<file path="config.mk">
export PLATFORM = asap7
export DESIGN_NAME = adc_fifo_to_frame_flat
export DESIGN_NICKNAME = d
export VERILOG_FILES = /design/src/rtl/adc_stream_pkg.sv /design/src/rtl/adc_fifo_to_frame_if.sv /design/src/rtl/adc_frame_timeout.sv /design/src/rtl/adc_fifo_to_frame.sv /design/src/flat_wrapper.sv
export SDC_FILE = /design/constraint.sdc
export NUM_CORES = 1
export LEC_CHECK = 0
export BUFFER_PORTS_ARGS = -buffer_cell BUFx3_ASAP7_75t_R
export CAP_MARGIN = 20
export CORE_MARGIN = 2.5
export CORE_UTILIZATION = 45
export CORNER = TC
export CTS_BUF_LIST = BUFx4_ASAP7_75t_R BUFx8_ASAP7_75t_R
export DETAILED_ROUTE_END_ITERATION = 8
export PLACE_DENSITY = 0.81
export SETUP_SLACK_MARGIN = 5.0
export SLEW_MARGIN = 5
export SYNTH_ARGS = -nofsm -noshare
export SYNTH_HDL_FRONTEND = slang
export SYNTH_SLANG_ARGS = --single-unit
</file>
<file path="constraint.sdc">
# times in ps, capacitances in fF
create_clock -name clk -period 490 [get_ports clk]
set_input_delay 24.5 -clock clk [delete_from_list [all_inputs] [get_ports clk]]
set_output_delay 24.5 -clock clk [all_outputs]
set_load 2 [all_outputs]
</file>
<file path="src/rtl/adc_stream_pkg.sv">
// rtl/adc_stream_pkg.sv - shared ADC stream word/frame constants and frame FSM state type
package adc_stream_pkg;

    localparam int WORD_W          = 32;
    localparam int FRAME_WORDS_DEF = 9;
    localparam int FRAME_CNT_W     = 16;

    typedef enum logic {
        ST_FILL = 1'b0,
        ST_HOLD = 1'b1
    } frame_state_e;

    // Slot index width; a one-word frame still needs a 1-bit index.
    function automatic int idx_width(input int words);
        return (words > 1) ? $clog2(words) : 1;
    endfunction

endpackage

</file>
<file path="src/rtl/adc_fifo_to_frame_if.sv">
// rtl/adc_fifo_to_frame_if.sv - FIFO pop and frame handshake bundle for adc_fifo_to_frame
interface adc_fifo_to_frame_if #(
    parameter int WORDS = adc_stream_pkg::FRAME_WORDS_DEF
) ();

    logic                                    pop_valid;
    logic [adc_stream_pkg::WORD_W-1:0]       pop_data;
    logic                                    pop_ready;
    logic                                    frame_valid;
    logic [adc_stream_pkg::WORD_W*WORDS-1:0] frame_words_packed;
    logic                                    frame_ready;

    modport master (
        output pop_valid, pop_data, frame_ready,
        input  pop_ready, frame_valid, frame_words_packed
    );

    modport slave (
        input  pop_valid, pop_data, frame_ready,
        output pop_ready, frame_valid, frame_words_packed
    );

endinterface

</file>
<file path="src/rtl/adc_frame_timeout.sv">
// rtl/adc_frame_timeout.sv - idle-cycle watchdog that pulses expire after TIMEOUT_CYC quiet cycles
module adc_frame_timeout #(
    parameter int TIMEOUT_CYC = 1024
) (
    input  logic clk,
    input  logic rst,
    input  logic enable,
    input  logic kick,
    output logic expire
);

    logic [15:0] cnt_q;

    // Fires on the idle cycle that brings the count up to TIMEOUT_CYC.
    assign expire = enable && !kick && (cnt_q == 16'(TIMEOUT_CYC - 1));

    always_ff @(posedge clk) begin
        if (rst || !enable || kick || expire) begin
            cnt_q <= '0;
        end else begin
            cnt_q <= cnt_q + 16'd1;
        end
    end

endmodule

</file>
<file path="src/rtl/adc_fifo_to_frame.sv">
// rtl/adc_fifo_to_frame.sv - packs WORDS FIFO words into a frame; mid-frame timeout under ADC_FIFO_TO_FRAME_TIMEOUT_EN
module adc_fifo_to_frame
    import adc_stream_pkg::*;
#(
    parameter int WORDS       = FRAME_WORDS_DEF,
    parameter int TIMEOUT_CYC = 1024
) (
    input  logic                   clk,
    input  logic                   rst,
    adc_fifo_to_frame_if.slave     bus,
    input  logic                   flush,
    output logic                   busy,
    output logic [FRAME_CNT_W-1:0] frame_count,
    output logic                   partial_dropped
);

    localparam int              IDX_W    = idx_width(WORDS);
    localparam logic [IDX_W-1:0] LAST_IDX = IDX_W'(WORDS - 1);

    frame_state_e            state_q, state_d;
    logic [IDX_W-1:0]        idx_q, idx_d;
    logic [WORD_W*WORDS-1:0] frame_q;
    logic [FRAME_CNT_W-1:0]  frame_count_q;
    logic                    drop_q, drop_d;
    logic                    accept, count_en, expire;

    assign bus.pop_ready = (state_q == ST_FILL) && !flush;
    assign accept        = bus.pop_valid && bus.pop_ready;

`ifdef ADC_FIFO_TO_FRAME_TIMEOUT_EN
    adc_frame_timeout #(
        .TIMEOUT_CYC (TIMEOUT_CYC)
    ) u_timeout (
        .clk    (clk),
        .rst    (rst),
        .enable ((state_q == ST_FILL) && (idx_q != '0) && !flush),
        .kick   (accept),
        .expire (expire)
    );
`else
    logic [31:0] unused_timeout_cyc;
    assign unused_timeout_cyc = 32'(TIMEOUT_CYC);
    assign expire             = 1'b0;
`endif

    always_ff @(posedge clk) begin
        if (rst) begin
            state_q <= ST_FILL;
        end else begin
            state_q <= state_d;
        end
    end

    // Flush wins over both word acceptance and a simultaneous frame_ready.
    always_comb begin
        state_d  = state_q;
        idx_d    = idx_q;
        drop_d   = 1'b0;
        count_en = 1'b0;
        case (state_q)
            ST_FILL: begin
                if (flush) begin
                    idx_d  = '0;
                    drop_d = (idx_q != '0);
                end else if (accept) begin
                    if (idx_q == LAST_IDX) begin
                        idx_d   = '0;
                        state_d = ST_HOLD;
                    end else begin
                        idx_d = idx_q + 1'b1;
                    end
                end else if (expire) begin
                    idx_d  = '0;
                    drop_d = 1'b1;
                end
            end
            ST_HOLD: begin
                if (flush) begin
                    state_d = ST_FILL;
                    drop_d  = 1'b1;
                end else if (bus.frame_ready) begin
                    state_d  = ST_FILL;
                    count_en = 1'b1;
                end
            end
            default: state_d = ST_FILL;
        endcase
    end

    // Slots are only overwritten, never cleared; frame_valid qualifies the data.
    always_ff @(posedge clk) begin
        if (rst) begin
            idx_q         <= '0;
            frame_q       <= '0;
            frame_count_q <= '0;
            drop_q        <= 1'b0;
        end else begin
            idx_q  <= idx_d;
            drop_q <= drop_d;
            if (count_en) begin
                frame_count_q <= frame_count_q + 1'b1;
            end
            if (accept) begin
                for (int k = 0; k < WORDS; k++) begin
                    if (idx_q == IDX_W'(k)) begin
                        frame_q[k*WORD_W +: WORD_W] <= bus.pop_data;
                    end
                end
            end
        end
    end

    assign bus.frame_valid        = (state_q == ST_HOLD);
    assign bus.frame_words_packed = frame_q;
    assign busy                   = (idx_q != '0) || (state_q == ST_HOLD);
    assign frame_count            = frame_count_q;
    assign partial_dropped        = drop_q;

endmodule

</file>
<file path="src/flat_wrapper.sv">
// flat-port wrapper written by rule: the top's interface ports become plain ports
module adc_fifo_to_frame_flat import adc_stream_pkg::*;
#(
    parameter int WORDS       = FRAME_WORDS_DEF,
    parameter int TIMEOUT_CYC = 1024
)
  (clk, rst, flush, busy, frame_count, partial_dropped, bus_pop_valid, bus_pop_data, bus_frame_ready, bus_pop_ready, bus_frame_valid, bus_frame_words_packed);
  adc_fifo_to_frame_if #(.WORDS(WORDS)) bus_i ();
  input  logic clk;
  input  logic rst;
  input  logic flush;
  output logic busy;
  output logic [FRAME_CNT_W-1:0] frame_count;
  output logic partial_dropped;
  input wire logic [$bits(bus_i.pop_valid)-1:0] bus_pop_valid;
  input wire logic [$bits(bus_i.pop_data)-1:0] bus_pop_data;
  input wire logic [$bits(bus_i.frame_ready)-1:0] bus_frame_ready;
  output wire logic [$bits(bus_i.pop_ready)-1:0] bus_pop_ready;
  output wire logic [$bits(bus_i.frame_valid)-1:0] bus_frame_valid;
  output wire logic [$bits(bus_i.frame_words_packed)-1:0] bus_frame_words_packed;
  assign bus_i.pop_valid = bus_pop_valid;
  assign bus_i.pop_data = bus_pop_data;
  assign bus_i.frame_ready = bus_frame_ready;
  assign bus_pop_ready = bus_i.pop_ready;
  assign bus_frame_valid = bus_i.frame_valid;
  assign bus_frame_words_packed = bus_i.frame_words_packed;
  adc_fifo_to_frame #(.WORDS(WORDS), .TIMEOUT_CYC(TIMEOUT_CYC)) u_core (.clk(clk), .rst(rst), .bus(bus_i), .flush(flush), .busy(busy), .frame_count(frame_count), .partial_dropped(partial_dropped));
endmodule
</file>
<file path="asap7_excerpts/config.mk">
# Some lines of asap7/config.mk
# A value set with ?= is a default, which the design's own settings replace.
export DONT_USE_CELLS          = *x1p*_ASAP7* *xp*_ASAP7*
export DONT_USE_CELLS          += SDF* ICG*
export IO_PLACER_H             ?= M4
export IO_PLACER_V             ?= M5
export MIN_ROUTING_LAYER       ?= M2
export MIN_CLK_ROUTING_LAYER   ?= M4
export MAX_ROUTING_LAYER       ?= M7
</file>
<file path="asap7_excerpts/tech.lef">
# Some lines of asap7/lef/asap7_tech_1x_201209.lef
LAYER M1
  TYPE ROUTING ;
  DIRECTION VERTICAL ;
  PITCH 0.036 ;
  WIDTH 0.018 ;
END M1
LAYER M2
  TYPE ROUTING ;
  DIRECTION HORIZONTAL ;
  WIDTH 0.018 ;
  PITCH 0.045 0.036 ;
END M2
LAYER M3
  TYPE ROUTING ;
  DIRECTION VERTICAL ;
  PITCH 0.036 ;
  WIDTH 0.018 ;
END M3
LAYER M4
  TYPE ROUTING ;
  DIRECTION HORIZONTAL ;
  PITCH 0.048 ;
  WIDTH 0.024 ;
END M4
LAYER M5
  TYPE ROUTING ;
  DIRECTION VERTICAL ;
  PITCH 0.048 ;
  WIDTH 0.024 ;
END M5
LAYER M6
  TYPE ROUTING ;
  DIRECTION HORIZONTAL ;
  PITCH 0.064 ;
  WIDTH 0.032 ;
END M6
LAYER M7
  TYPE ROUTING ;
  DIRECTION VERTICAL ;
  PITCH 0.064 ;
  WIDTH 0.032 ;
  TYPE ROUTING ;
  DIRECTION VERTICAL ;
END M7
# Some lines of asap7/lef/asap7sc7p5t_28_R_1x_220121a.lef
SITE asap7sc7p5t
  CLASS CORE ;
  SIZE 0.054 BY 0.270 ;
END asap7sc7p5t
</file>
<file path="asap7_excerpts/setRC.tcl">
# Some lines of asap7/setRC.tcl
# kohm/um and fF/um, for estimates until the routed wires are extracted.
set_layer_rc -layer M2 -resistance 4.62311E-02 -capacitance 1.84542E-01
set_layer_rc -layer M3 -resistance 3.63251E-02 -capacitance 1.53955E-01
set_layer_rc -layer M4 -resistance 2.03083E-02 -capacitance 1.89434E-01
set_layer_rc -layer M5 -resistance 1.93005E-02 -capacitance 1.71593E-01
set_layer_rc -layer M6 -resistance 1.18619E-02 -capacitance 1.76146E-01
set_layer_rc -layer M7 -resistance 1.25311E-02 -capacitance 1.47030E-01
set_wire_rc -signal -resistance 3.23151E-02 -capacitance 1.73323E-01
set_wire_rc -clock -resistance 5.13971E-02 -capacitance 1.44549E-01
</file>
<file path="asap7_excerpts/cells.lib">
/* An excerpt, not the whole library; the values are those that the flow read. It holds, for a
   selection of cell families, the type with the most total area after synthesis (run 1). Some cells
   of the worst setup path after synthesis (run 1) are included. Delay tables are given for some
   arcs of that path, cut to the rows and columns near its slews and loads. Where several tables fit
   an arc's edges, the slowest sets its delay; tables that set no delay on this path are left out.
   All files have the units and conditions of the first. Other cells, attributes and tables are
   omitted. */
/* asap7/lib/NLDM/asap7sc7p5t_INVBUF_RVT_TT_nldm_220122.lib.gz */
library (asap7sc7p5t_INVBUF_RVT_TT_nldm_211120) {
  delay_model : table_lookup;
  capacitive_load_unit (1,ff);
  leakage_power_unit : "1pW";
  time_unit : "1ps";
  voltage_unit : "1V";
  input_threshold_pct_fall : 50;
  input_threshold_pct_rise : 50;
  nom_temperature : 25;
  nom_voltage : 0.7;
  output_threshold_pct_fall : 50;
  output_threshold_pct_rise : 50;
  slew_lower_threshold_pct_fall : 10;
  slew_lower_threshold_pct_rise : 10;
  slew_upper_threshold_pct_fall : 90;
  slew_upper_threshold_pct_rise : 90;
  operating_conditions (PVT_0P7V_25C) {
    process : 1;
    temperature : 25;
    voltage : 0.7;
  }
  lu_table_template (delay_template_7x7_x1) {
    variable_1 : input_net_transition;
    variable_2 : total_output_net_capacitance;
  }
  cell (BUFx12f_ASAP7_75t_R) {
    area : 0.26244;
    pin (Y) {
      direction : output;
      function : "A";
      timing () {
        related_pin : "A";
        timing_sense : positive_unate;
        timing_type : combinational;
        cell_fall (delay_template_7x7_x1) {
          index_1 ("5, 10, 20");
          index_2 ("5.76, 11.52");
          values ( \
            "16.2531, 18.6136", \
            "18.1214, 20.4883", \
            "21.6225, 23.9807" \
          );
        }
      }
    }
    pin (A) {
      direction : input;
      capacitance : 2.34288;
    }
  }
}
/* asap7/lib/NLDM/asap7sc7p5t_OA_RVT_TT_nldm_211120.lib.gz */
library (asap7sc7p5t_OA_RVT_TT_nldm_211120) {
  lu_table_template (delay_template_7x7_x1) {
    variable_1 : input_net_transition;
    variable_2 : total_output_net_capacitance;
  }
  cell (OA211x2_ASAP7_75t_R) {
    area : 0.11664;
    leakage_power () {
      value : 158.446;
    }
    pin (Y) {
      direction : output;
      function : "(A1 * B * C) + (A2 * B * C)";
      timing () {
        related_pin : "B";
        timing_sense : positive_unate;
        timing_type : combinational;
        when : "(A1 * !A2 * C)";
        cell_rise (delay_template_7x7_x1) {
          index_1 ("5, 10, 20");
          index_2 ("1.44, 2.88, 5.76");
          values ( \
            "26.8818, 31.0281, 37.9467", \
            "28.1596, 32.3016, 39.224", \
            "30.5514, 34.6914, 41.607" \
          );
        }
      }
    }
    pin (A1) {
      direction : input;
      capacitance : 0.488092;
    }
    pin (A2) {
      direction : input;
      capacitance : 0.516908;
    }
    pin (B) {
      direction : input;
      capacitance : 0.393812;
    }
    pin (C) {
      direction : input;
      capacitance : 0.404454;
    }
  }
}
/* asap7/lib/NLDM/asap7sc7p5t_SEQ_RVT_TT_nldm_220123.lib */
library (asap7sc7p5t_SEQ_RVT_TT_nldm_220123) {
  lu_table_template (delay_template_7x7) {
    variable_1 : input_net_transition;
    variable_2 : total_output_net_capacitance;
  }
  cell (DFFHQNx1_ASAP7_75t_R) {
    area : 0.2916;
    leakage_power () {
      value : 229.737;
    }
    pin (QN) {
      direction : output;
      function : "IQN";
      timing () {
        related_pin : "CLK";
        timing_sense : non_unate;
        timing_type : rising_edge;
        cell_rise (delay_template_7x7) {
          index_1 ("5, 10, 20");
          index_2 ("0.72, 1.44, 2.88");
          values ( \
            "46.8856, 51.7585, 59.6949", \
            "48.6113, 53.4897, 61.4278", \
            "51.8696, 56.7494, 64.6866" \
          );
        }
      }
    }
    pin (CLK) {
      direction : input;
      capacitance : 0.474736;
    }
    pin (D) {
      direction : input;
      capacitance : 0.558822;
    }
    ff (IQN,IQNN) {
      clocked_on : "CLK";
      next_state : "!D";
    }
  }
}
/* asap7/lib/NLDM/asap7sc7p5t_SIMPLE_RVT_TT_nldm_211120.lib.gz */
library (asap7sc7p5t_SIMPLE_RVT_TT_nldm_211120) {
  lu_table_template (delay_template_7x7_x1) {
    variable_1 : input_net_transition;
    variable_2 : total_output_net_capacitance;
  }
  cell (NAND2x1_ASAP7_75t_R) {
    area : 0.08748;
    leakage_power () {
      value : 91.2355;
    }
    pin (Y) {
      direction : output;
      function : "(!A) + (!B)";
    }
    pin (A) {
      direction : input;
      capacitance : 0.990183;
    }
    pin (B) {
      direction : input;
      capacitance : 0.990331;
    }
  }
  cell (OR5x1_ASAP7_75t_R) {
    area : 0.11664;
    pin (Y) {
      direction : output;
      function : "(A) + (B) + (C) + (D) + (E)";
      timing () {
        related_pin : "E";
        timing_sense : positive_unate;
        timing_type : combinational;
        cell_fall (delay_template_7x7_x1) {
          index_1 ("20, 40, 80");
          index_2 ("0.72, 1.44, 2.88");
          values ( \
            "48.4148, 52.9409, 60.2208", \
            "51.6454, 56.1852, 63.4548", \
            "56.4926, 61.1164, 68.4875" \
          );
        }
      }
    }
    pin (A) {
      direction : input;
      capacitance : 0.516661;
    }
    pin (B) {
      direction : input;
      capacitance : 0.469667;
    }
    pin (C) {
      direction : input;
      capacitance : 0.468006;
    }
    pin (D) {
      direction : input;
      capacitance : 0.468636;
    }
    pin (E) {
      direction : input;
      capacitance : 0.505944;
    }
  }
}
</file>
; ---- After elaboration in Yosys (flattened, before gate mapping)
; Index checks and enable logic that the tools add are counted.
[totals]
regBits = 310
elab_cells = 56
out_inout_bits = 308
[classes]
n_reduce_logical = 17
n_mux = 15
eq_ne = 8
bitwise = 1
add_sub_neg = 2
[ops]
columns = op, count
row1 = 2-bit AND reduction, 10
row2 = "16-bit by 1-bit adder with 16-bit output, second input constant", 1
row3 = "4-bit by 3-bit == test with 1-bit output, second input constant", 4
row4 = 4-bit two-way mux, 3
row5 = 1-bit two-way mux, 10
row6 = "4-bit by 2-bit == test with 1-bit output, second input constant", 2
row7 = "4-bit by 1-bit adder with 4-bit output, second input constant", 1
row8 = "4-bit by 1-bit == test with 1-bit output, second input constant", 1
row9 = "4-bit == test, second input constant", 1
row10 = 4-bit zero test, 1
row11 = 1-bit one-hot mux with 2 select lines, 2
row12 = 4-bit nonzero test, 1
row13 = 1-bit logical AND, 2
row14 = 2-bit nonzero test, 1
row15 = 1-bit zero test, 1
row16 = 1-bit logical OR, 1
row17 = 1-bit NOT, 1

; ---- Depth between registers and ports, before layout
; Gate-level depths: netlist (run 1).
[depth]
word_depth = 6
mapped_depth = 7
depth_no_buf = 4

; ---- Worst setup path after synthesis (run 1)
; Ideal clock, no wire load.
[synth_timing]
path_type = register to register
from = register u_core.state_q (netlist: u_core.bus.frame_valid)
to = register u_core.frame_q[260] (netlist: u_core.bus.frame_words_packed[260])
stages_incl_launch_ff = 8
arrival_ps = 241.6
setup_slack_ps = 228.3
required_ps = 469.9
cell_sequence = DFFHQNx1 BUFx6f OAI21x1 OR5x1 BUFx6f BUFx12f NAND2x1 OA211x2
[synth_between]
elab_chain_cells = 4
[synth_rtl]
columns = element, line_no
row1 = "start, declared", adc_fifo_to_frame.sv:20  ; frame_state_e state_q, state_d;
row2 = "start signal, assigned", adc_fifo_to_frame.sv:50  ; state_q <= state_d;
row3 = 1-bit NOT, adc_fifo_to_frame.sv:27  ; assign bus.pop_ready = (state_q == ST_FILL) && !flush;
row4 = 1-bit logical AND, adc_fifo_to_frame.sv:27
row5 = 1-bit logical AND, adc_fifo_to_frame.sv:28  ; assign accept = bus.pop_valid && bus.pop_ready;
row6 = 2-bit AND reduction (no source line), --
row7 = "end signal, assigned by index", adc_fifo_to_frame.sv:106  ; frame_q[k*WORD_W +: WORD_W] <= bus.pop_data;
row8 = "end, declared", adc_fifo_to_frame.sv:22  ; logic [WORD_W*WORDS-1:0] frame_q;
; Every way passes these cells.
; A chain may end at the register's enable or synchronous reset.

; ---- Final worst setup path (run 1)
[layout_timing]
from = register u_core.state_q (netlist: u_core.bus.frame_valid)
to = register u_core.frame_q[119] (netlist: u_core.bus.frame_words_packed[119])
; Same word-level chain as after synthesis.

; ---- Cells and area after synthesis (run 1), for the excerpt's cell types
[synth_cell_usage]
columns = cell_type, count, total_area_um2
row1 = DFFHQNx1, 310, 90.396
row2 = OA211x2, 288, 33.592
row3 = NAND2x1, 229, 20.033
row4 = OR5x1, 8, 0.933
row5 = BUFx12f, 2, 0.525
row6 = types not in the excerpt (22), 575, 37.733
row7 = total, 1412, 183.212

; ---- Slew, load and delay along the worst setup path after synthesis (run 1)
; Ideal clock, no wire load.
[synth_path_start]
path_type = register to register
launch_clk_at_ps = 0.0
[synth_arcs]
columns = cell_type, arc, edges, in_slew_ps, output_load_fF, cell_delay_ps
row1 = DFFHQNx1, CLK to QN, rise to rise, 0.0, 1.20, 48.4
row2 = BUFx6f, A to Y, rise to rise, 22.5, 6.09, 23.0
row3 = OAI21x1, B to Y, rise to fall, 13.5, 5.73, 25.4
row4 = OR5x1, E to Y, fall to fall, 40.3, 1.74, 57.7
row5 = BUFx6f, A to Y, fall to fall, 23.9, 11.52, 28.5
row6 = BUFx12f, A to Y, fall to fall, 18.0, 9.90, 22.6
row7 = NAND2x1, B to Y, fall to rise, 11.3, 0.39, 9.2
row8 = OA211x2, B to Y, rise to rise, 14.8, 0.56, 26.8
[synth_capture]
arrival_ps = 241.6
required_ps = 469.9
setup_slack_ps = 228.3

==> results of run 1 <==
## power groups by stage
stage	Combinational [W]	Sequential (W)	Clock, W
final	0.000103	0.000773	0.000603
after global routing	0.000108	0.000772	0.000633
after CTS	0.000101	0.000773	0.000607
after detailed placement	0.0000878	0.000797	0
after global placement	0.0000872	0.000797	0
after floorplan	0.0000511	0.000796	0
## worst max-delay path by stage
stage	from	slack, ps	to
after floorplan	u_core.bus.frame_valid	228	u_core.bus.frame_words_packed[260]
after global placement	u_core.bus.frame_valid	138	u_core.bus.frame_words_packed[255]
after detailed placement	u_core.bus.frame_valid	129	u_core.bus.frame_words_packed[213]
after CTS	u_core.bus.frame_valid	128	u_core.bus.frame_words_packed[210]
after global routing	u_core.bus.frame_valid	117	u_core.bus.frame_words_packed[212]
final	u_core.bus.frame_valid	124	u_core.bus.frame_words_packed[119]
## cell usage in the layout (no fill, tap or decap), types with 6 or more instances in the layout
cell / netlist / routed
OR5x1: 8 / 8
INVx2: 0 / 9
DFFHQNx1: 310 / 310
NAND2x1: 229 / 229
BUFx3: 29 / 361
AND2x2: 7 / 7
BUFx8: 0 / 41
AO21x1: 8 / 8
AND3x1: 9 / 9
BUFx2: 67 / 105
OA31x2: 6 / 6
OR4x1: 6 / 6
INVx1: 318 / 317
OR3x1: 75 / 75
NOR2x1: 8 / 8
OA211x2: 288 / 288
BUFx4: 0 / 11
OA21x2: 8 / 8
AND4x1: 7 / 7
## state kept, by name, indices dropped and copies added (netlist names)
name                           flops
u_core.bus.frame_valid             1
u_core.frame_count                16
u_core.partial_dropped             1
u_core.idx_q                       4
u_core.bus.frame_words_packed    288
## metal layers
metal	global-route usage (%)	routed length [µm]	vias to the layer above
M3	18.36	2432	1156
M6	0	0	0
M7	0	0	-
M1	-	-	5405
M2	20.76	1842	7611
M4	5.882	862	263
M5	2.755	256	0
## per-stage QoR
step,util (%),setup slack [ps]
finish,57.52,123.8
floorplan,-,228.3
global route,57.52,117.1
detailed placement,53.20,128.8
CTS,57.18,128.5
global placement,53.20,138.3
## critical path: stages (launching register included)
cell and delay (ps):
DFFHQNx1 81, NAND3x1 31, OR5x1 52, BUFx3 37, BUFx16f 47, NAND2x1 23
OA211x2 30
## repair_timing
item	4_1_cts	5_1_grt
endpoints found under the setup margin	0	0
hold buffers	91	14
resized for setup	0	0
hold endpoints to repair	302	59
## area by class of cell
| class | count | area, µm² | area share, % |
|---|---|---|---|
| flip-flops and latches | 310 | 90.40 | 39.70 |
| multi-input cells | 679 | 69.94 | 30.71 |
| repair buffers | 470 | 40.05 | 17.59 |
| inverters | 318 | 13.95 | 6.127 |
| clock buffers | 52 | 8.296 | 3.643 |
| well taps | 146 | 4.257 | 1.870 |
| clock inverters | 13 | 0.8311 | 0.3649 |
## kinds of logic after synthesis
kind of cell	Yosys count	share of synthesized area, %
compound gates	317	20.39
xor+xnor	3	0.2626
buf+inv	423	12.49
flops	310	49.34
simple gates	359	17.52
==> impl_metrics.tcl, run 1 <==
set metrics [dict create \
    status "completed" \
    max_cap_viol_count 0 \
    async_reset_ff_share_pct 0 \
    synth_warnings 1 \
    hold_violations 0 \
    reg2reg_setup_slack_ps 124 \
    synthFlopType "DFFHQNx1" \
    fin_crit_sh_pct 74.73 \
    dp.cells 1817 \
    postCtsSetupBuffers 0 \
    start_util_pct 46.27 \
    design_area_um2 227.7 \
    hold_end "u_core.bus.frame_words_packed[0]" \
    gp_congestion 0.5531 \
    drt_first_pass_iters 6 \
    h-tree-depth 2 \
    power_frac_seq_pct 52.3 \
    grt_max_degree 137 \
    relSlewSlack_pct 23.18 \
    synth.largest_area_cell "DFFHQNx1" \
    routed_wl_um 5393 \
    core_um2 395.9 \
    max_freq_mhz 2731 \
    cts_tree "built" \
    cts_root_buffer "BUFx4" \
    p_int_w 0.001140 \
    fin_cells 1988 \
    placed_area_um2 210.6 \
    grt_pass1_wl_um 7794 \
    routedWlPerCell_um 2.713 \
    finalCriticalPeriod_ps 366.2 \
    hpwl_um 3617 \
    drc 0 \
    syn_avg_cell_area_um2 0.1298 \
    port_buffers 344 \
    worstMarginPinSlew_ps 245.8 \
    die_h_um 25.18 \
    drt_iter0_drc 409 \
    ant_nets 0 \
    synthTopCellsByCount "INVx1, DFFHQNx1, OA211x2, NAND2x1, OR3x1" \
    syn-instance-count 1412 \
    nets 1854 \
    clk_latency_ps 98 \
    die_area_um2 633.9 \
    hold_path_depth 4 \
    worstSetupEndpointType "flop" \
    required_ps 573 \
    cts_buffers 38 \
    crit_fanout 37 \
    drive_gt1_share_pct 46.36 \
    ys_types 27 \
    avgViaCountPerCell 7.261 \
    n_antenna_cell 0 \
    via_count 14440 \
    fin_worst_skew_ps 5.515 \
    p_sw_share_pct 22.87 \
    hold_start "bus_pop_data[0]" \
    synthMostInstantiatedCell "INVx1" \
    num_rows 73 \
    io_pins 345 \
    hold_class "in -> reg" \
    power.share.clock_pct 40.8 \
    p_per_area_nw_per_um2 6490 \
    cts_buffer_depth 3 \
    ir_drop_uv 2131 \
    syn_to_final_growth_pct 24.30 \
    r2r_start "u_core.bus.frame_valid" \
    finalSetupViolCount 0 \
    clock-sinks 310 \
    n_fill_cell 1875 \
    drv_slew 0 \
    total_power_w 0.001478 \
    reg2reg_depth 6 \
    holdWs_ps 7.571 \
    power_switching_w 0.0003381 \
    ys_seq_elements 310 \
    yosysTopAreaCellShare_pct 49.34 \
    syn_area_um2 183.2 \
    first_global_vias 12710 \
    path_class "reg -> reg" \
    grt_usage_pct 9.727 \
    comb_power_share_pct 7.0 \
    die_w_um 25.18 \
    grt.overflow.total 0 \
    p_leak_nw 249.2 \
    path_clk_slew_ps 16 \
    critPathLaunchType "flop" \
    setup_tns_ps 0 \
    r2r_end "u_core.bus.frame_words_packed[119]" \
    cp.arrival_ps 449 \
    rsz0062_at_grt "no" \
    yosys-top-cells-area "DFFHQNx1, OA211x2, NAND2x1" \
    ys_seq_area_share_pct 49.34 \
    syn-num-nets 1449 \
]
Power figures use the tool's default switching activity.
==> run 2, diff against run 1 <==
Clock period 490 ps to 368 ps, I/O delays scaled along.
==> run 2 against run 1 <==
  * Count of clock-buffer cells in the layout is 9 higher
  * Routed wire length down 1.6%
  * Final cell count increased by 1.8%
  * Via count increased by 0.74%
  * Non-clock buffer count up 38
  * Worst hold slack improved by 4.3 ps
  * Sequential power grew 33%
  * Critical path depth unchanged
  * Fmax increased by 7.9%
  * Largest cell class unchanged
  * Largest power group unchanged
==> impl_metrics.tcl, run 2 (synthesis results as in run 1) <==
set metrics [dict create \
    status "completed" \
    grt_usage_pct 9.631 \
    power_switching_w 0.0004317 \
    cp.arrival_ps 423 \
    setup_tns_ps 0 \
    crit_start "u_core.bus.frame_valid" \
    finalCriticalPeriod_ps 339.5 \
    critPathLaunchType "flop" \
    die_h_um 25.18 \
    grt_max_degree 86 \
    port_buffers 344 \
    relSlewSlack_pct 55.24 \
    routedWlPerCell_um 2.622 \
    worstSetupEndpointType "flop" \
    nets 1892 \
    cts_buffer_depth 3 \
    holdBufCountCts 140 \
    largest_reg_flops 288 \
    fin_crit_sh_pct 92.25 \
    num_rows 73 \
    routed_wl_um 5307 \
    hold_violations 0 \
    clk_latency_ps 96 \
    rsz0062_at_grt "no" \
    cts_buffers 38 \
    grt_pass1_wl_um 7773 \
    reg2reg_setup_slack_ps 29 \
    power.share.clock_pct 40.7 \
    drc 0 \
    p_leak_nw 254.3 \
    ant_nets 0 \
    clock-sinks 310 \
    worstMarginPinSlew_ps 143.2 \
    path_clk_slew_ps 15 \
    drt_first_pass_iters 4 \
    required_ps 451 \
    reg2reg_depth 6 \
    postCtsSetupBuffers 0 \
    start_util_pct 46.27 \
    n_antenna_cell 0 \
    final_common_cell "BUFx3" \
    max_freq_mhz 2946 \
    p_sw_share_pct 21.91 \
    avgViaCountPerCell 7.185 \
    first_global_vias 13130 \
    die_w_um 25.18 \
    holdWs_ps 11.91 \
    endpoint "u_core.bus.frame_words_packed[277]" \
    path_class "reg -> reg" \
    die_area_um2 633.9 \
    drt_iter0_drc 464 \
    drv_slew 0 \
    finalSetupViolCount 0 \
    r2r_end "u_core.bus.frame_words_packed[277]" \
    via_count 14540 \
    grt.overflow.total 0 \
    gp_congestion 0.5597 \
    ir_drop_uv 2953 \
    r2r_start "u_core.bus.frame_valid" \
    drive_gt1_share_pct 47.39 \
    n_fill_cell 1881 \
    comb_power_share_pct 7.1 \
    cts_tree "built" \
    io_pins 345 \
    p_per_area_nw_per_um2 8536 \
    syn_to_final_growth_pct 25.97 \
    p_int_w 0.001538 \
    postCtsResizedCells 0 \
    final_cell_mix "BUFx3, INVx1, DFFHQNx1" \
    core_um2 395.9 \
    h-tree-depth 2 \
    max_cap_viol_count 0 \
    hpwl_um 3657 \
    fin_worst_skew_ps 5.268 \
    power_frac_seq_pct 52.2 \
    crit_fanout 42 \
    hold_class "in -> reg" \
    cts_root_buffer "BUFx4" \
]
[run 2: changes by cell type in the layout (fill, tap and decap cells not counted), sizes merged]
cell	previous run	this run
BUF	522	569
INV	331	320
[run 2: routing by layer]
| layer | global-route usage, % | vias up | wire length [µm] | part of all wire [%] |
|---|---|---|---|---|
| M1 | - | 5479 | - | - |
| M2 | 19.91 | 7675 | 1762 | 33 |
| M3 | 18.39 | 1123 | 2415 | 46 |
| M4 | 5.677 | 259 | 828 | 16 |
| M5 | 3.318 | 4 | 298 | 5.6 |
| M6 | 0 | 2 | 0 | 0 |
| M7 | 0 | - | 0 | 0 |
[run 2: power by group through the flow]
stage,registers (W),logic (W),clock network [W]
after CTS,0.00103,0.000139,0.000806
after floorplan,0.00106,0.0000680,0
after global placement,0.00106,0.000117,0
final,0.00103,0.000140,0.000801
after detailed placement,0.00106,0.000118,0
after global routing,0.00103,0.000147,0.000840
[run 2: area by class of cell]
cell class              instances  area, µm²  share of cell area [%]
repair buffers                508      43.19                   18.71
clock buffers                  61      8.923                   3.866
well taps                     146      4.257                   1.845
multi-input cells             679      69.94                   30.31
flip-flops and latches        310      90.40                   39.17
clock inverters                 2     0.1312                 0.05686
inverters                     318      13.95                   6.046
[run 2: worst min path at each step]
stage	depth (start not counted)	slack (ps)	startpoint	end
finish	5	12	bus_pop_data[2]	u_core.bus.frame_words_packed[162]
global route	5	6	bus_pop_data[2]	u_core.bus.frame_words_packed[162]
CTS	5	0.04	bus_pop_valid	u_core.idx_q[3]
detailed placement	2	40	rst	u_core.idx_q[1]
floorplan	1	13	rst	u_core.idx_q[1]
global placement	2	38	rst	u_core.idx_q[1]
[run 2: through the flow]
| stage | power [W] | setup slack, ps | utilization, % | instance area (µm²) | instances |
|---|---|---|---|---|---|
| 2_1_floorplan | 0.001128 | 106.3 | - | 183.2 | 1412 |
| 3_3_place_gp | 0.001178 | 62.60 | 53.39 | 211.4 | 1819 |
| 3_5_place_dp | 0.001179 | 55.95 | 53.39 | 211.4 | 1819 |
| 4_1_cts | 0.001975 | 42.33 | 58.25 | 230.6 | 2022 |
| 5_1_grt | 0.002016 | 23.72 | 58.29 | 230.8 | 2024 |
| 6_report | 0.001970 | 28.52 | 58.29 | 230.8 | 2024 |
[run 2: critical path, stage by stage (launching register included)]
cell and delay [ps]:
DFFHQNx1 81, OAI21x1 47, OR5x1 61, BUFx6f 29
NAND2x1 25, OA211x2 30, BUFx2 18
==> run 3, diff against run 2 <==
Settings changed: REMOVE_ABC_BUFFERS from default to 1, SYNTH_HIERARCHICAL from default to 1, SYNTH_MINIMUM_KEEP_SIZE from default to 0.
==> run 3 against run 2 <==
  * First-iteration DRC count down 14%
  * Clock power up 5.7%
  * Global-route usage about the same
  * Clock skew up 1.0 ps
  * Fmax down 2.5%
  * Final area up 0.16%
  * Count of clock-buffer cells in the layout unchanged
  * Worst hold slack better by 0.68 ps
  * Routed wire length down 0.90%
  * Critical path type unchanged
==> impl_metrics.tcl, run 3 <==
set metrics [dict create \
    ant_nets 0 \
    p_leak_nw 255.1 \
    relSlewSlack_pct 47.06 \
    postCtsResizedCells 0 \
    gp_congestion 0.5567 \
    yosys-top-cells-area "DFFHQNx1, OA211x2, NAND2x1" \
    fin_ws_ps 19.77 \
    path_clk_slew_ps 16 \
    grt_pass1_wl_um 7763 \
    finalSetupViolCount 0 \
    clock-sinks 310 \
    fin_worst_skew_ps 6.315 \
    final_common_cell "BUFx3" \
    die_w_um 25.17 \
    cts_root_buffer "BUFx4" \
    required_ps 453 \
    worstMarginPinSlew_ps 169.4 \
    setup_tns_ps 0 \
    die_h_um 25.17 \
    drv_slew 0 \
    synth.largest_area_cell "DFFHQNx1" \
    h-tree-depth 2 \
    synthFlopType "DFFHQNx1" \
    largest_reg_flops 288 \
    postCtsSetupBuffers 0 \
    synthTopCellsByCount "INVx1, DFFHQNx1, OA211x2, NAND2x1, OR3x1" \
    ys_types 25 \
    pre_cts_ws_ps 53.42 \
    rsz0062_at_grt "no" \
    ir_drop_uv 4408 \
    grt_max_degree 80 \
    drt_first_pass_iters 4 \
    ys_seq_elements 310 \
    use_m4_pct 5.728 \
    io_pins 345 \
    critPathLaunchType "flop" \
    path_class "reg -> reg" \
    power_switching_w 0.0004422 \
    power_frac_seq_pct 51.1 \
    num_rows 73 \
    worstSetupEndpointType "flop" \
    syn_to_final_growth_pct 26.25 \
    placed_area_um2 210.6 \
    routedWlPerCell_um 2.582 \
    comb_power_share_pct 6.9 \
    syn-instance-count 1416 \
    drt_iter0_drc 401 \
    fin_crit_sh_pct 94.63 \
    die_area_um2 633.6 \
    top_usage_layer "M2" \
    grt_util_m2_pct 19.70 \
    p_int_w 0.001573 \
    start_util_pct 46.24 \
    cp.arrival_ps 434 \
    n_antenna_cell 0 \
    cts_tree "built" \
    p_sw_share_pct 21.94 \
    holdBufCountCts 146 \
    grtUsagem3_pct 18.82 \
    port_buffers 344 \
    final_cell_mix "BUFx3, INVx1, DFFHQNx1" \
    grt_usage_pct 9.588 \
    first_global_vias 13370 \
    synth_warnings 33 \
    clk_latency_ps 98 \
    drive_gt1_share_pct 47.49 \
    hpwl_um 3595 \
    max_cap_viol_count 0 \
    synthMostInstantiatedCell "INVx1" \
    design_area_um2 231.2 \
    hold_violations 0 \
    power.share.clock_pct 42.0 \
    syn_area_um2 183.1 \
    cts_buffer_depth 3 \
    ys_seq_area_share_pct 49.37 \
    max_freq_mhz 2872 \
    core_um2 395.9 \
    async_reset_ff_share_pct 0 \
    avgViaCountPerCell 7.048 \
    crit_fanout 44 \
    syn_avg_cell_area_um2 0.1293 \
    hold_class "in -> reg" \
    cts_buffers 38 \
    via_count 14360 \
    routed_wl_um 5259 \
    status "completed" \
    nets 1901 \
    finalCriticalPeriod_ps 348.2 \
    grt.overflow.total 0 \
    drc 0 \
    yosysTopAreaCellShare_pct 49.37 \
    p_per_area_nw_per_um2 8718 \
]
==> run 3: cell types whose count changed in the layout (fill, tap and decap cells not counted), sizes merged, moves of 2 or more <==
cell / delta
NOR2: +7
AO32: -2
AND5: +3
OA31: -5
AND4: -5
BUF: +11
OR4: +5
NOR3: -2
AND2: -3
OR5: -3
OAI21: +2
AND3: +2
==> run 3: cell type report <==
type,instances,area [µm²]
Clock buffer,61,9.433
Clock inverter,6,0.4520
Fill cell,1862,164.8
Inverter,315,13.82
Multi-Input combinational cell,680,69.18
Sequential cell,310,90.40
Tap cell,146,4.257
Timing Repair Buffer,519,43.61
==> run 3: worst max-delay path: stages, from the launching register on <==
cell      delay (ps)
DFFHQNx1          84
NAND3x1           29
OR5x1             63
BUFx6f            33
NAND2x1           30
OA211x2           31
BUFx2             19
==> run 3: metal layers <==
layer	vias up	wire length (µm)
M7	-	0
M6	0	3
M5	2	240
M4	250	730
M3	1038	2436
M2	7577	1848
M1	5490	-
==> run 3: metrics by stage <==
stage	util [%]	total power, W	instances	hold WS (ps)
2_1_floorplan	-	0.001123	1305	13.11
3_3_place_gp	53.18	0.001176	1823	45.36
3_5_place_dp	53.18	0.001177	1823	45.98
4_1_cts	58.36	0.002020	2036	0.6876
5_1_grt	58.38	0.002061	2037	3.985
6_report	58.38	0.002015	2037	12.60
==> run 3: final timing paths <==
| check | startpoint | end | slack [ps] | cells after the start |
|---|---|---|---|---|
| setup reg to reg | u_core/bus.frame_valid | u_core/bus.frame_words_packed[115] | 20 | 6 |
| setup / recovery | u_core/bus.frame_valid | u_core/bus.frame_words_packed[115] | 20 | 6 |
| hold reg to reg | u_core/frame_count[1] | u_core/frame_count[1] | 74 | 2 |
| hold / removal | bus_pop_data[24] | u_core/bus.frame_words_packed[280] | 13 | 5 |
==> run 3: power groups by stage <==
stage                     combinational [W]  clock [W]  sequential [W]
after floorplan                   0.0000624          0         0.00106
after global placement             0.000115          0         0.00106
after detailed placement           0.000116          0         0.00106
after CTS                          0.000138   0.000852         0.00103
after global routing               0.000146   0.000887         0.00103
final                              0.000139   0.000847         0.00103
==> run 3: logic make-up after synthesis <==
logic type      count (synthesis)  share of synthesized area, %
buf+inv                       426                         12.84
simple gates                  364                         17.69
compound gates                314                         19.92
flops                         310                         49.37
xor+xnor                        2                        0.1752
